==> src/rtl/sipo_pkg.sv <==
// Shared types and helpers for the LSB-first serial-to-parallel receiver.
package sipo_pkg;

  typedef enum logic {IDLE, SHIFT} sipo_state_e;

  function automatic int cnt_w(input int dw);
    return $clog2(dw);
  endfunction

endpackage

==> src/rtl/sipo_lsb_rx_if.sv <==
// Serial input, handshake and status bundle between a producer/consumer and the receiver.
interface sipo_lsb_rx_if #(parameter int DW = 4);

  logic          enb;
  logic          start;
  logic          inp;
  logic          ack;
  logic          clr;
  logic [DW-1:0] data;
  logic          vld;
  logic          busy;
  logic          ovr;
  logic          abrt;

  modport master (
    output enb, start, inp, ack, clr,
    input  data, vld, busy, ovr, abrt
  );

  modport slave (
    input  enb, start, inp, ack, clr,
    output data, vld, busy, ovr, abrt
  );

endinterface

==> src/rtl/bit_cntr.sv <==
// Bit-position counter for one frame: load-to-1 on a start bit, clear on word completion.
module bit_cntr #(
  parameter int DW    = 4,
  parameter int CNT_W = 2
) (
  input  logic clk,
  input  logic rst,
  input  logic i_inc,
  input  logic i_load,
  input  logic i_clr,
  output logic o_term
);

  logic [CNT_W-1:0] r_cnt;

  // Load wins over clear so a start bit always begins a fresh count
  always_ff @(posedge clk or negedge rst) begin
    if (!rst) begin
      r_cnt <= '0;
    end else if (i_load) begin
      r_cnt <= CNT_W'(1);
    end else if (i_clr) begin
      r_cnt <= '0;
    end else if (i_inc) begin
      r_cnt <= r_cnt + CNT_W'(1);
    end
  end

  assign o_term = (r_cnt == CNT_W'(DW - 1));

endmodule

==> src/rtl/sipo_lsb_rx.sv <==
// LSB-first serial receiver: frames DW-bit words on a start strobe and presents them
// with a valid/ack handshake plus sticky overrun and abort flags.
module sipo_lsb_rx
  import sipo_pkg::*;
#(
  parameter int DW = 4
) (
  input  logic         clk,
  input  logic         rst,
  sipo_lsb_rx_if.slave bus
);

  localparam int CNT_W = cnt_w(DW);

  sipo_state_e   r_state;
  sipo_state_e   w_nextState;
  logic [DW-1:0] r_sr;
  logic [DW-1:0] r_data;
  logic          r_vld;
  logic          r_ovr;
  logic          r_abrt;

  logic [DW-1:0] w_word;
  logic          w_term;
  logic          w_shift;
  logic          w_load;
  logic          w_inc;
  logic          w_cntClr;
  logic          w_complete;
  logic          w_setAbrt;
  logic          w_setOvr;

  assign w_word = {bus.inp, r_sr[DW-1:1]};

  bit_cntr #(
    .DW    (DW),
    .CNT_W (CNT_W)
  ) u_bitCntr (
    .clk    (clk),
    .rst    (rst),
    .i_inc  (w_inc),
    .i_load (w_load),
    .i_clr  (w_cntClr),
    .o_term (w_term)
  );

  always_comb begin
    w_nextState = r_state;
    w_shift     = 1'b0;
    w_load      = 1'b0;
    w_inc       = 1'b0;
    w_cntClr    = 1'b0;
    w_complete  = 1'b0;
    w_setAbrt   = 1'b0;
    case (r_state)
      IDLE: begin
        if (bus.enb && bus.start) begin
          w_shift     = 1'b1;
          w_load      = 1'b1;
          w_nextState = SHIFT;
        end
      end
      SHIFT: begin
        if (bus.enb) begin
          w_shift = 1'b1;
          // A start mid-frame restarts the frame; stale bits shift out unseen
          if (bus.start) begin
            w_setAbrt = 1'b1;
            w_load    = 1'b1;
          end else if (w_term) begin
            w_complete  = 1'b1;
            w_cntClr    = 1'b1;
            w_nextState = IDLE;
          end else begin
            w_inc = 1'b1;
          end
        end
      end
      default: w_nextState = IDLE;
    endcase
  end

  assign w_setOvr = w_complete && r_vld && !bus.ack;

  always_ff @(posedge clk or negedge rst) begin
    if (!rst) begin
      r_state <= IDLE;
      r_sr    <= '0;
    end else begin
      r_state <= w_nextState;
      if (w_shift) begin
        r_sr <= w_word;
      end
    end
  end

  // A word completing while the consumer acks in the same cycle replaces it seamlessly
  always_ff @(posedge clk or negedge rst) begin
    if (!rst) begin
      r_data <= '0;
      r_vld  <= 1'b0;
    end else if (w_complete && (!r_vld || bus.ack)) begin
      r_data <= w_word;
      r_vld  <= 1'b1;
    end else if (r_vld && bus.ack) begin
      r_vld <= 1'b0;
    end
  end

  always_ff @(posedge clk or negedge rst) begin
    if (!rst) begin
      r_ovr  <= 1'b0;
      r_abrt <= 1'b0;
    end else begin
      r_ovr  <= w_setOvr  | (r_ovr  & ~bus.clr);
      r_abrt <= w_setAbrt | (r_abrt & ~bus.clr);
    end
  end

  assign bus.data = r_data;
  assign bus.vld  = r_vld;
  assign bus.busy = (r_state == SHIFT);
  assign bus.ovr  = r_ovr;
  assign bus.abrt = r_abrt;

endmodule

==> src/flat_wrapper.sv <==
// flat-port wrapper written by rule: the top's interface ports become plain ports
module sipo_lsb_rx_flat import sipo_pkg::*;
#(
  parameter int DW = 4
)
  (clk, rst, bus_enb, bus_start, bus_inp, bus_ack, bus_clr, bus_data, bus_vld, bus_busy, bus_ovr, bus_abrt);
  sipo_lsb_rx_if #(.DW(DW)) bus_i ();
  input  logic clk;
  input  logic rst;
  input wire logic [$bits(bus_i.enb)-1:0] bus_enb;
  input wire logic [$bits(bus_i.start)-1:0] bus_start;
  input wire logic [$bits(bus_i.inp)-1:0] bus_inp;
  input wire logic [$bits(bus_i.ack)-1:0] bus_ack;
  input wire logic [$bits(bus_i.clr)-1:0] bus_clr;
  output wire logic [$bits(bus_i.data)-1:0] bus_data;
  output wire logic [$bits(bus_i.vld)-1:0] bus_vld;
  output wire logic [$bits(bus_i.busy)-1:0] bus_busy;
  output wire logic [$bits(bus_i.ovr)-1:0] bus_ovr;
  output wire logic [$bits(bus_i.abrt)-1:0] bus_abrt;
  assign bus_i.enb = bus_enb;
  assign bus_i.start = bus_start;
  assign bus_i.inp = bus_inp;
  assign bus_i.ack = bus_ack;
  assign bus_i.clr = bus_clr;
  assign bus_data = bus_i.data;
  assign bus_vld = bus_i.vld;
  assign bus_busy = bus_i.busy;
  assign bus_ovr = bus_i.ovr;
  assign bus_abrt = bus_i.abrt;
  sipo_lsb_rx #(.DW(DW)) u_core (.clk(clk), .rst(rst), .bus(bus_i));
endmodule
==> config.mk <==
export PLATFORM = asap7
export DESIGN_NAME = sipo_lsb_rx_flat
export DESIGN_NICKNAME = d
export VERILOG_FILES = /design/src/rtl/sipo_pkg.sv /design/src/rtl/sipo_lsb_rx_if.sv /design/src/rtl/bit_cntr.sv /design/src/rtl/sipo_lsb_rx.sv /design/src/flat_wrapper.sv
export SDC_FILE = /design/constraint.sdc
export NUM_CORES = 1
export LEC_CHECK = 0
export BUFFER_PORTS_ARGS = -buffer_cell BUFx2_ASAP7_75t_R
export CAP_MARGIN = 0
export CORE_MARGIN = 1
export CORE_UTILIZATION = 52
export CORNER = BC
export CTS_CLUSTER_DIAMETER = 30
export CTS_CLUSTER_SIZE = 20
export DETAILED_ROUTE_END_ITERATION = 10
export GPL_ROUTABILITY_DRIVEN = 0
export PLACE_DENSITY_LB_ADDON = 0.2
export SETUP_SLACK_MARGIN = 30.0
export SLEW_MARGIN = 20
export SYNTH_ARGS = -nofsm -noshare
export SYNTH_HDL_FRONTEND = slang
export SYNTH_HIERARCHICAL = 1
export SYNTH_MINIMUM_KEEP_SIZE = 0
export SYNTH_SLANG_ARGS = --single-unit
==> constraint.sdc <==
# times in ps, capacitances in fF
create_clock -name clk -period 225 [get_ports clk]
set_input_delay 45 -clock clk [delete_from_list [all_inputs] [get_ports clk]]
set_output_delay 45 -clock clk [all_outputs]
set_load 0.5 [all_outputs]
### After elaboration in Yosys (flattened, before gate mapping)

Cells that the tools add are included.

| storage, ports and cells | value |
|---|---|
| flip-flop bits (word level) | 14 |
| bits of input ports | 7 |
| output and inout port bits | 8 |

| operators by class | value |
|---|---|
| add/sub/neg operators | 1 |
| equal/unequal tests | 1 |
| muxes and demuxes | 23 |
| bitwise gates (word level) | 6 |
| reductions and logical operators | 10 |

Operators with widths:

| kind | number |
|---|---|
| $mux 1 | 17 |
| $mux 2 | 3 |
| $pmux 1 s2 | 3 |
| $logic_and 1x1->1 | 5 |
| $reduce_bool 3->1 | 1 |
| $add 2x1->2 const B | 1 |
| $and 1x1->1 | 2 |
| $eq 2x2->1 const B | 1 |
| $logic_not 1->1 | 2 |
| $not 1->1 | 2 |
| $or 1x1->1 | 2 |
| $reduce_bool 2->1 | 1 |
| $logic_or 1x1->1 | 1 |

### Logic depth before layout (Yosys ltp)

Gate-level depths: netlist (run 1).

| logic depth | value |
|---|---|
| depth in word-level cells | 8 |
| mapped depth | 6 |

### Hierarchy

The synthesis (run 1) kept the hierarchy.

Modules (own cells, without submodules):

| module | times used | cells an instance | area an instance (um^2) |
|---|---|---|---|
| sipo_lsb_rx | 1 | 52 | 7.625 |
| bit_cntr | 1 | 12 | 1.604 |

### Worst setup path before layout (run 1)

Ideal clock, no wire load.

| timing path | value |
|---|---|
| kind | flip-flop to flip-flop |
| from | reg u_core.u_bitCntr.r_cnt[0] |
| to | reg u_core.u_bitCntr.r_cnt[1] |
| library setup time | 14.9 ps |
| arrival time | 151.4 ps |
| required time | 210.1 ps |
| slack | 58.7 ps |
| stages on the path, launching flop included | 7 |
| path buffers | 0 |
| period minus slack after synthesis | 166.3 ps |
| cell sequence | DFFASRHQNx1 NOR2x1 OR4x2 INVx1 INVx2 OAI21x1 AND4x2 |

RTL lines:

| what | RTL line | source |
|---|---|---|
| start: declaration | bit_cntr.sv:14 | `logic [CNT_W-1:0] r_cnt;` |
| start signal: assignment | bit_cntr.sv:25 | `r_cnt <= r_cnt + CNT_W'(1);` |
| $eq 2x2->1 | bit_cntr.sv:29 | `assign o_term = (r_cnt == CNT_W'(DW - 1));` |
| named net u_core.w_term | sipo_lsb_rx.sv:24 | `logic w_term;` |
| $mux 1 | sipo_lsb_rx.sv:70 | `end else if (w_term) begin` |
| $mux 1 | sipo_lsb_rx.sv:67 | `if (bus.start) begin` |
| $mux 1 | sipo_lsb_rx.sv:64 | `if (bus.enb) begin` |
| $mux 1 | sipo_lsb_rx.sv:55 | `case (r_state)` |
| named net u_core.w_inc | sipo_lsb_rx.sv:27 | `logic w_inc;` |
| $reduce_bool 3->1 (no source line) | - |  |

The timed path passes the listed nets, and every way through them passes these cells. The select of a mux whose other input is x is not followed.
A chain may end at the register's enable or synchronous reset.

### Worst setup path after layout (run 1)

Same ends and word-level chain as after synthesis.

==> results.sh, run 1 <==
export IMPL_outcome="finished clean"
export IMPL_clock_sinks=13
export IMPL_hpwlAfterDp_um=105
export IMPL_cts_max_level=1
export IMPL_ctsHoldBuffers=0
export IMPL_slew_headroom_pct=85.3
export IMPL_drc=0
export IMPL_final_common_cell="BUFx2"
export IMPL_grt_setup_unrepaired="false"
export IMPL_cts_setup_buffers=0
export IMPL_drtPass1Iterations=2
export IMPL_cts_made_buffers=3
export IMPL_root_buffer="BUFx2"
export IMPL_fin_setup_tns_ps=0
export IMPL_min_period_ps=173
export IMPL_syn_avg_cell_area_um2=0.144
export IMPL_rr_worst_depth=6
export IMPL_ctsResizeCount=0
export IMPL_vias=601
export IMPL_rr_startpoint="u_core/u_bitCntr/r_cnt[0]"
export IMPL_cp_cell_sequence="NOR2x1, OR4x2, INVx1, INVx2, OAI21x1, AND4x2"
export IMPL_cts_tree="done"
export IMPL_grt_overflow=0
export IMPL_clockBufferDepth=2
export IMPL_start_util_pct=54.8
export IMPL_crit_arrival_ps=192
export IMPL_synthCells=64
export IMPL_routed_top_layer="M5"
export IMPL_routed_wl_um=132
export IMPL_fmax_mhz=5770
export IMPL_synth_cell_types=19
export IMPL_track_usage_pct=4.95
export IMPL_power_density_mw_per_mm2=27600
export IMPL_vias_per_cell=4.89
export IMPL_dp_cells=119
export IMPL_grt_pass1_vias=572
export IMPL_fin_area_um2=11.9
export IMPL_area_growth_pct=28.9
export IMPL_ys_seq_area_share_pct=53.4
export IMPL_ant_nets=0
export IMPL_tightest_slew_ps=47.0
export IMPL_hp_class="input pin to asynchronous set/reset pin"
export IMPL_end_kind="flop"
export IMPL_wire_per_inst_um=1.07
export IMPL_worstReg2RegEnd="u_core/u_bitCntr/r_cnt[1]"
export IMPL_antenna_diode_count=0
export IMPL_power_total_uw=329
export IMPL_required_ps=244
export IMPL_die_h_um=6.21
export IMPL_p_leak_uw=0.00540
export IMPL_drtIter0Drc=8
export IMPL_skew_ps=1.68
export IMPL_core_area_um2=16.8
export IMPL_io_buffer_count=14
export IMPL_dpl_cell_area_um2=11.6
export IMPL_ios=15
export IMPL_cts_clk_slew_worst_paths_ps=17
export IMPL_finalCritPeriodShare_pct=77.0
export IMPL_wl_m4_um=9
export IMPL_crit_start="u_core/u_bitCntr/r_cnt[0]"
export IMPL_drive_gt1_share_pct=35.5
export IMPL_dr_wl_m3_um=59
export IMPL_layout_nets=101
export IMPL_ir_drop_v=0.00699
export IMPL_max_stage_delay_ps=54
export IMPL_critPathSlowestCell="DFFASRHQNx1"
export IMPL_clk_latency_ps=30
export IMPL_m2Wirelength_um=47
export IMPL_die_area_um2=38.6
export IMPL_ys_warn_count=34
export IMPL_grt_pass1_wl_um=220
export IMPL_grt_max_degree=14
export IMPL_mostFrequentLayoutCells="BUFx2, INVx1, DFFASRHQNx1, TIEHIx1, NAND2x1"
export IMPL_synth_seq_cells=13
export IMPL_r2r_setup_slack_ps=52
export IMPL_rows=15
export IMPL_setup_viol=0
export IMPL_worstSetupPathType="flop to flop"
export IMPL_hold_viol_final=0
export IMPL_die_x_um=6.21
export IMPL_fillCellCount=95
export IMPL_crit_fanout=4
export IMPL_fin_cells=123
export IMPL_synth_area_um2=9.23
export IMPL_drv_cap=0
export IMPL_cp_endpoint="u_core/u_bitCntr/r_cnt[1]"
export IMPL_worstSetupStartpointType="flop"
export IMPL_drv_slew=0
## worst max-delay path: cells and delay by family, from the launching register on
kind                   cells  cell delay (ps)
and+or+nand+nor            3               79
buffers and inverters      2               19
AOI/OAI and AO/OA          1                9
DFF                        1               54
## Yosys cell counts
cell | count | area share [%]
TIEHIx1 | 2 | 0.95
OR4x2 | 1 | 1.3
NAND2x1 | 8 | 7.6
DFFASRHQNx1 | 13 | 53
OA21x2 | 7 | 7.7
XNOR2x2 | 1 | 1.7
OR3x1 | 1 | 0.95
AO21x2 | 1 | 1.1
INVx1 | 17 | 8.1
OAI22x1 | 2 | 3.2
OR2x6 | 1 | 1.9
INVx4 | 1 | 0.95
NOR2x1 | 2 | 1.9
INVx2 | 1 | 0.63
OAI21x1 | 1 | 1.3
AO21x1 | 2 | 1.9
AND5x2 | 1 | 3.2
OR4x1 | 1 | 1.1
AND4x2 | 1 | 1.3
## cells by family after synthesis
| kind of cell | count (synthesis) | synth area share, % |
|---|---|---|
| other | 2 | 0.948 |
| AO/OA/AOI/OAI | 13 | 15.2 |
| flip-flops | 13 | 53.4 |
| XOR/XNOR | 1 | 1.74 |
| AND/OR/NAND/NOR | 16 | 19.1 |
| buffers and inverters | 19 | 9.64 |
## power by group
part           switching (uW)  internal [uW]  total [uW]
clock network            27.1           23.6        50.7
registers                29.2            127         157
logic                    50.1           71.0         121
total                     106            222         329
## per-layer routing
metal,track usage [%],up-vias
M6,0,0
M5,5.04,0
M4,2.11,15
M7,0,-
M3,8.58,27
M2,9.15,319
M1,-,240
## sequential cells by signal, indices dropped and copies added, names as in the netlist
signal	count
u_core/bus.abrt	1
u_core/bus.data	4
u_core/r_sr	3
u_core/u_bitCntr/r_cnt	2
u_core/bus.ovr	1
u_core/bus.vld	1
u_core/bus.busy	1
## worst min path at each step
stage	startpoint	to	slack, ps	depth (start not counted)
2_1_floorplan	rst	u_core/bus.abrt	28	0
3_3_place_gp	u_core/bus.ovr	u_core/bus.ovr	38	1
3_5_place_dp	u_core/bus.abrt	u_core/bus.abrt	39	1
4_1_cts	rst	u_core/bus.data[2]	16	1
5_1_grt	rst	u_core/r_sr[3]	16	1
6_report	rst	u_core/bus.data[2]	16	1
## layout make-up
type	instances	area, um2	share of cell area, %
repair buffers	14	1.02	8.58
multi-input cells	30	3.32	27.9
well taps	30	0.875	7.35
flip-flops and latches	13	4.93	41.4
clock buffers	4	0.292	2.45
inverters	19	0.889	7.48
tie cells	13	0.569	4.78
## through the flow
stage,hold slack (ps),setup WS (ps),utilization [%]
final,15.8,51.8,70.6
after global routing,15.8,47.6,70.6
after CTS,15.6,52.2,70.6
after detailed placement,39.1,54.0,68.9
after global placement,38.5,56.4,68.9
after floorplan,28.1,58.7,-
No activity file was read; power rests on OpenSTA's default activity.
==> inputs of run 2 (changes only) <==
--- a/config.mk
+++ b/config.mk
@@ -5,10 +5,11 @@
 export SDC_FILE = /design/constraint.sdc
 export NUM_CORES = 1
 export LEC_CHECK = 0
+export ABC_AREA = 1
 export BUFFER_PORTS_ARGS = -buffer_cell BUFx2_ASAP7_75t_R
 export CAP_MARGIN = 0
 export CORE_MARGIN = 1
-export CORE_UTILIZATION = 52
+export CORE_UTILIZATION = 54
 export CORNER = BC
 export CTS_CLUSTER_DIAMETER = 30
 export CTS_CLUSTER_SIZE = 20
==> constraint.sdc (replaced) <==
# times in ps, capacitances in fF
create_clock -name clk -period 160 [get_ports clk]
set_input_delay 32 -clock clk [delete_from_list [all_inputs] [get_ports clk]]
set_output_delay 32 -clock clk [all_outputs]
set_load 0.5 [all_outputs]
==> run 2 against run 1 <==
Against the previous run: die area rose by 7.3%; flip-flop and latch count unchanged; non-clock buffer count increased by 11; core utilization up 6.4 points; critical path depth down 4; clock-buffer cell count is the same; hold slack got worse by 13 ps; register-to-register slack got worse by 36 ps; sequential power grew 28%; synthesized area up 15%; clock power rose by 44%; final cell count rose by 18%; critical endpoint is now bus_busy; largest cell class unchanged; largest power group is now combinational cells; highest routed layer unchanged.
==> results.sh, run 2 <==
export IMPL_hpwlAfterDp_um=121
export IMPL_crit_fanout=4
export IMPL_largest_reg_flops=4
export IMPL_fin_area_um2=14.6
export IMPL_hp_class="input pin to asynchronous set/reset pin"
export IMPL_vias_per_cell=4.62
export IMPL_drive_gt1_share_pct=42.5
export IMPL_outcome="finished clean"
export IMPL_dr_wl_m3_um=85
export IMPL_async_reset_ff_share_pct=100
export IMPL_setup_viol=0
export IMPL_drtIter0Drc=3
export IMPL_grt_pass1_vias=691
export IMPL_fmax_mhz=6920
export IMPL_worstSetupPathType="flop to output pin"
export IMPL_vias=670
export IMPL_die_x_um=6.44
export IMPL_ant_nets=0
export IMPL_drc=0
export IMPL_track_usage_pct=5.55
export IMPL_power_density_mw_per_mm2=37500
export IMPL_cts_tree="done"
export IMPL_cts_clk_slew_worst_paths_ps=18
export IMPL_dpl_cell_area_um2=13.1
export IMPL_ys_flop_type="DFFASRHQNx1"
export IMPL_mostFrequentLayoutCells="BUFx3, DFFASRHQNx1, TIEHIx1"
export IMPL_clk_latency_ps=30
export IMPL_yosysMostFrequentCell="INVx1"
export IMPL_ys_seq_area_share_pct=46.4
export IMPL_clock_sinks=13
export IMPL_drv_cap=0
export IMPL_crit_arrival_ps=112
export IMPL_place_ws_ps=10.6
export IMPL_slew_headroom_pct=85.2
export IMPL_start_util_pct=56.3
export IMPL_synth_area_leader_cell="DFFASRHQNx1"
export IMPL_min_period_ps=144
export IMPL_syn_avg_cell_area_um2=0.144
export IMPL_die_h_um=6.44
export IMPL_io_buffer_count=14
export IMPL_fin_ws_ps=15.5
export IMPL_grt_setup_unrepaired="true"
export IMPL_fin_cells=145
export IMPL_wl_m4_um=6
export IMPL_grt_max_degree=14
export IMPL_drtPass1Iterations=3
export IMPL_core_area_um2=18.9
export IMPL_wire_per_inst_um=1.12
export IMPL_antenna_diode_count=0
export IMPL_final_common_cell="BUFx3"
export IMPL_dp_cells=130
export IMPL_synth_commonest_cells="INVx1, DFFASRHQNx1, NAND2x1"
export IMPL_synth_cell_types=22
export IMPL_routed_wl_um=163
export IMPL_p_leak_uw=0.00751
export IMPL_skew_ps=2.01
export IMPL_cts_made_buffers=3
export IMPL_synth_area_top_cells="DFFASRHQNx1, OAI21x1, NAND2x1"
export IMPL_synth_seq_cells=13
export IMPL_m2Wirelength_um=64
export IMPL_ys_warn_count=34
export IMPL_root_buffer="BUFx2"
export IMPL_cts_max_level=1
export IMPL_end_kind="output pin"
export IMPL_ios=15
export IMPL_synth_area_um2=10.6
export IMPL_drv_slew=0
export IMPL_synth_top_area_share_pct=46.4
export IMPL_required_ps=128
export IMPL_rows=16
export IMPL_hold_viol_final=0
export IMPL_ir_drop_v=0.0103
export IMPL_finalCritPeriodShare_pct=90.3
export IMPL_layout_nets=121
export IMPL_tightest_slew_ps=47.3
export IMPL_synthCells=74
export IMPL_grt_overflow=0
export IMPL_fin_setup_tns_ps=0
export IMPL_clockBufferDepth=2
export IMPL_area_growth_pct=36.9
export IMPL_die_area_um2=41.4
export IMPL_ctsHoldBuffers=0
export IMPL_grt_pass1_wl_um=292
export IMPL_worstSetupStartpointType="flop"
run 2: cell families after synthesis:
group,after synthesis,synth area share [%]
xor gates and xnor gates,1,1.51
other,2,0.823
AOI/OAI and AO/OA,13,14.1
and+or+nand+nor,26,28.0
buffers and inverters,19,9.19
DFF,13,46.4
run 2: worst max-delay path, stage by stage (launching register included):
cell	delay [ps]
DFFASRHQNx1	56
INVx4	12
BUFx3	14
run 2: routing by layer:
| layer | share of wire, % | GRT usage, % |
|---|---|---|
| M2 | 39 | 12.0 |
| M6 | 0 | 0 |
| M4 | 3.7 | 1.82 |
| M3 | 52 | 10.9 |
| M5 | 3.7 | 2.59 |
| M7 | 0 | 0 |
run 2: worst paths after layout:
| check | end | slack (ps) | from | depth (start not counted) |
|---|---|---|---|---|
| setup / recovery | bus_busy | 16 | u_core/bus.busy | 2 |
| hold / removal | u_core/bus.ovr | 2 | rst | 1 |
| setup reg to reg | u_core/u_bitCntr/r_cnt[1] | 16 | u_core/u_bitCntr/r_cnt[0] | 7 |
| hold reg to reg | u_core/r_sr[1] | 38 | u_core/r_sr[2] | 1 |
| max in group asynchronous | u_core/u_bitCntr/r_cnt[0] | 147 | rst | 1 |
| min in group clk | u_core/bus.ovr | 6 | bus_clr | 2 |
run 2: final cells by class:
cell class              instances  area [um2]
repair buffers                 25        2.08
well taps                      32       0.933
inverters                      18       0.933
clock buffers                   4       0.292
flip-flops and latches         13        4.93
tie cells                      13       0.569
fillers                       100        4.34
multi-input cells              40        4.81
run 2: repair_timing:
item / in CTS / in global routing
setup endpoints to repair: 14 / 19
gates cloned: 0 / 0
gates resized for setup: 2 / 7
pin swaps: 4 / 3
setup buffers: 9 / 2
run 2: per-stage QoR:
step                      power, uW  util [%]  hold slack (ps)
after detailed placement        418      69.4             36.2
after CTS                       534      75.5             2.15
after floorplan                 372         -             15.1
final                           545      77.0             2.46
after global routing            568      77.0             1.88
after global placement          415      69.4             36.5
run 2: report_power, final:
group | switching [uW] | leakage (uW) | internal, uW
combinational | 137 | 0.00586 | 134
clock | 39.8 | 0.000174 | 33.3
sequential | 30.3 | 0.00148 | 170
total | 207 | 0.00751 | 338
==> inputs of run 3 (changes only) <==
--- a/config.mk
+++ b/config.mk
@@ -5,17 +5,17 @@
 export SDC_FILE = /design/constraint.sdc
 export NUM_CORES = 1
 export LEC_CHECK = 0
-export ABC_AREA = 1
 export BUFFER_PORTS_ARGS = -buffer_cell BUFx2_ASAP7_75t_R
 export CAP_MARGIN = 0
 export CORE_MARGIN = 1
-export CORE_UTILIZATION = 54
+export CORE_UTILIZATION = 52
 export CORNER = BC
 export CTS_CLUSTER_DIAMETER = 30
 export CTS_CLUSTER_SIZE = 20
 export DETAILED_ROUTE_END_ITERATION = 10
 export GPL_ROUTABILITY_DRIVEN = 0
 export PLACE_DENSITY_LB_ADDON = 0.2
+export REMOVE_ABC_BUFFERS = 1
 export SETUP_SLACK_MARGIN = 30.0
 export SLEW_MARGIN = 20
 export SYNTH_ARGS = -nofsm -noshare
==> run 3 against run 2 <==
Against the previous run: clock skew up 0.11 ps; register-to-register slack lost 8 ps; clock-buffer cell count did not move; critical path type is now flop to flop; largest cell class unchanged.
==> results.sh, run 3 (synthesized netlist as in run 1, its figures left out) <==
export IMPL_outcome="finished clean"
export IMPL_ios=15
export IMPL_tightest_slew_ps=41.2
export IMPL_grt_pass1_wl_um=255
export IMPL_layout_nets=112
export IMPL_drtPass1Iterations=2
export IMPL_p_int_uw=358
export IMPL_grt_overflow=0
export IMPL_fin_setup_tns_ps=0
export IMPL_skew_ps=2.12
export IMPL_drc=0
export IMPL_slew_headroom_pct=87.1
export IMPL_cp_common_cell="INVx2"
export IMPL_p_leak_uw=0.00666
export IMPL_die_area_um2=38.6
export IMPL_root_buffer="BUFx2"
export IMPL_routed_wl_um=155
export IMPL_cts_clk_slew_worst_paths_ps=16
export IMPL_drv_slew=0
export IMPL_worstSetupPathType="flop to flop"
export IMPL_rr_worst_depth=6
export IMPL_required_ps=178
export IMPL_drv_cap=0
export IMPL_clock_sinks=13
export IMPL_grt_max_degree=14
export IMPL_ctsHoldBuffers=0
export IMPL_seqPwrFrac_pct=39.5
export IMPL_io_buffer_count=14
export IMPL_hpwlAfterDp_um=117
export IMPL_cp_cell_sequence="NOR2x1, OR4x2, INVx2, INVx2, OAI21x1, AND4x2"
export IMPL_antenna_diode_count=0
export IMPL_mostFrequentLayoutCells="INVx1, BUFx2, BUFx3"
export IMPL_clockBufferDepth=2
export IMPL_power_density_mw_per_mm2=40200
export IMPL_track_usage_pct=5.73
export IMPL_crit_fanout=3
export IMPL_grt_pass1_vias=667
export IMPL_vias_per_cell=4.86
export IMPL_vias=651
export IMPL_cp_buffers_inverters=2
export IMPL_worstReg2RegEnd="u_core/u_bitCntr/r_cnt[1]"
export IMPL_p_clk_share_pct=13.7
export IMPL_fillCellCount=86
export IMPL_cts_tree="done"
export IMPL_worstSetupStartpointType="flop"
export IMPL_clk_latency_ps=30
export IMPL_r2r_setup_slack_ps=8
export IMPL_area_growth_pct=40.9
export IMPL_p_comb_share_pct=46.8
export IMPL_hp_class="input pin to asynchronous set/reset pin"
export IMPL_drive_gt1_share_pct=44.2
export IMPL_p_switching_uw=165
export IMPL_rows=15
export IMPL_grt_setup_unrepaired="true"
export IMPL_hold_slack_ps=3.00
export IMPL_final_core_util_pct=77.2
export IMPL_largest_reg_flops=4
export IMPL_final_common_cell="INVx1"
export IMPL_cts_max_level=1
export IMPL_wire_per_inst_um=1.16
export IMPL_end_kind="flop"
export IMPL_min_period_ps=152
export IMPL_fmax_mhz=6570
export IMPL_critPathSlowestCell="DFFASRHQNx1"
export IMPL_start_util_pct=54.8
export IMPL_max_stage_delay_ps=45
export IMPL_cts_made_buffers=3
export IMPL_die_h_um=6.21
export IMPL_crit_arrival_ps=170
export IMPL_setup_viol=0
export IMPL_ir_drop_v=0.0126
export IMPL_rr_startpoint="u_core/u_bitCntr/r_cnt[0]"
export IMPL_crit_family="simple AND/OR/NAND/NOR gates"
export IMPL_core_area_um2=16.8
export IMPL_die_x_um=6.21
export IMPL_drtIter0Drc=1
export IMPL_finalCritPeriodShare_pct=95.1
export IMPL_swShare_pct=31.5
export IMPL_hold_viol_final=0
export IMPL_ant_nets=0
## run 3: worst max path at each step
| stage | start | to | slack [ps] | cells past startpoint |
|---|---|---|---|---|
| floorplan | u_core/u_bitCntr/r_cnt[0] | u_core/u_bitCntr/r_cnt[1] | -6 | 6 |
| finish | u_core/u_bitCntr/r_cnt[0] | u_core/u_bitCntr/r_cnt[1] | 8 | 6 |
| global placement | u_core/u_bitCntr/r_cnt[0] | u_core/u_bitCntr/r_cnt[1] | 4 | 6 |
| CTS | u_core/u_bitCntr/r_cnt[1] | u_core/u_bitCntr/r_cnt[1] | 8 | 6 |
| detailed placement | u_core/u_bitCntr/r_cnt[0] | u_core/u_bitCntr/r_cnt[1] | 3 | 6 |
| global route | u_core/u_bitCntr/r_cnt[0] | u_core/u_bitCntr/r_cnt[1] | 5 | 6 |
## run 3: power by group through the flow
| stage | clock network (uW) | registers (uW) | logic, uW |
|---|---|---|---|
| floorplan | 0 | 220 | 126 |
| global placement | 0 | 210 | 201 |
| detailed placement | 0 | 212 | 203 |
| CTS | 72.6 | 207 | 232 |
| global route | 76.0 | 209 | 255 |
| finish | 71.7 | 206 | 245 |
## run 3: metal layers
metal	routed length [um]	global-route usage, %
M4	11	2.93
M5	10	3.36
M6	0	0
M7	0	0
M2	48	9.78
M3	84	12.0
## run 3: per-stage QoR
step | setup slack (ps) | power [uW] | cell area [um2] | cells
finish | 7.89 | 523 | 13.0 | 134
detailed placement | 2.91 | 415 | 11.9 | 122
global route | 5.46 | 539 | 13.0 | 134
floorplan | -6.32 | 347 | 9.71 | 75
CTS | 7.65 | 511 | 12.7 | 131
global placement | 4.23 | 411 | 11.9 | 122
## run 3: cell type report
cell class	instances	area, um2	share of cell area, %
Sequential cell	13	4.93	37.9
Multi-Input combinational cell	30	3.34	25.7
Timing Repair Buffer	25	2.10	16.1
Inverter	19	0.904	6.95
Tap cell	30	0.875	6.73
Tie cell	13	0.569	4.37
Clock buffer	4	0.292	2.24
## run 3: repair_timing
action | 4_1_cts | 5_1_grt
setup buffers | 5 | 3
resized for setup | 4 | 3
hold endpoints to repair | 0 | 0
endpoints found under the setup margin | 16 | 15
pin swaps | 8 | 4
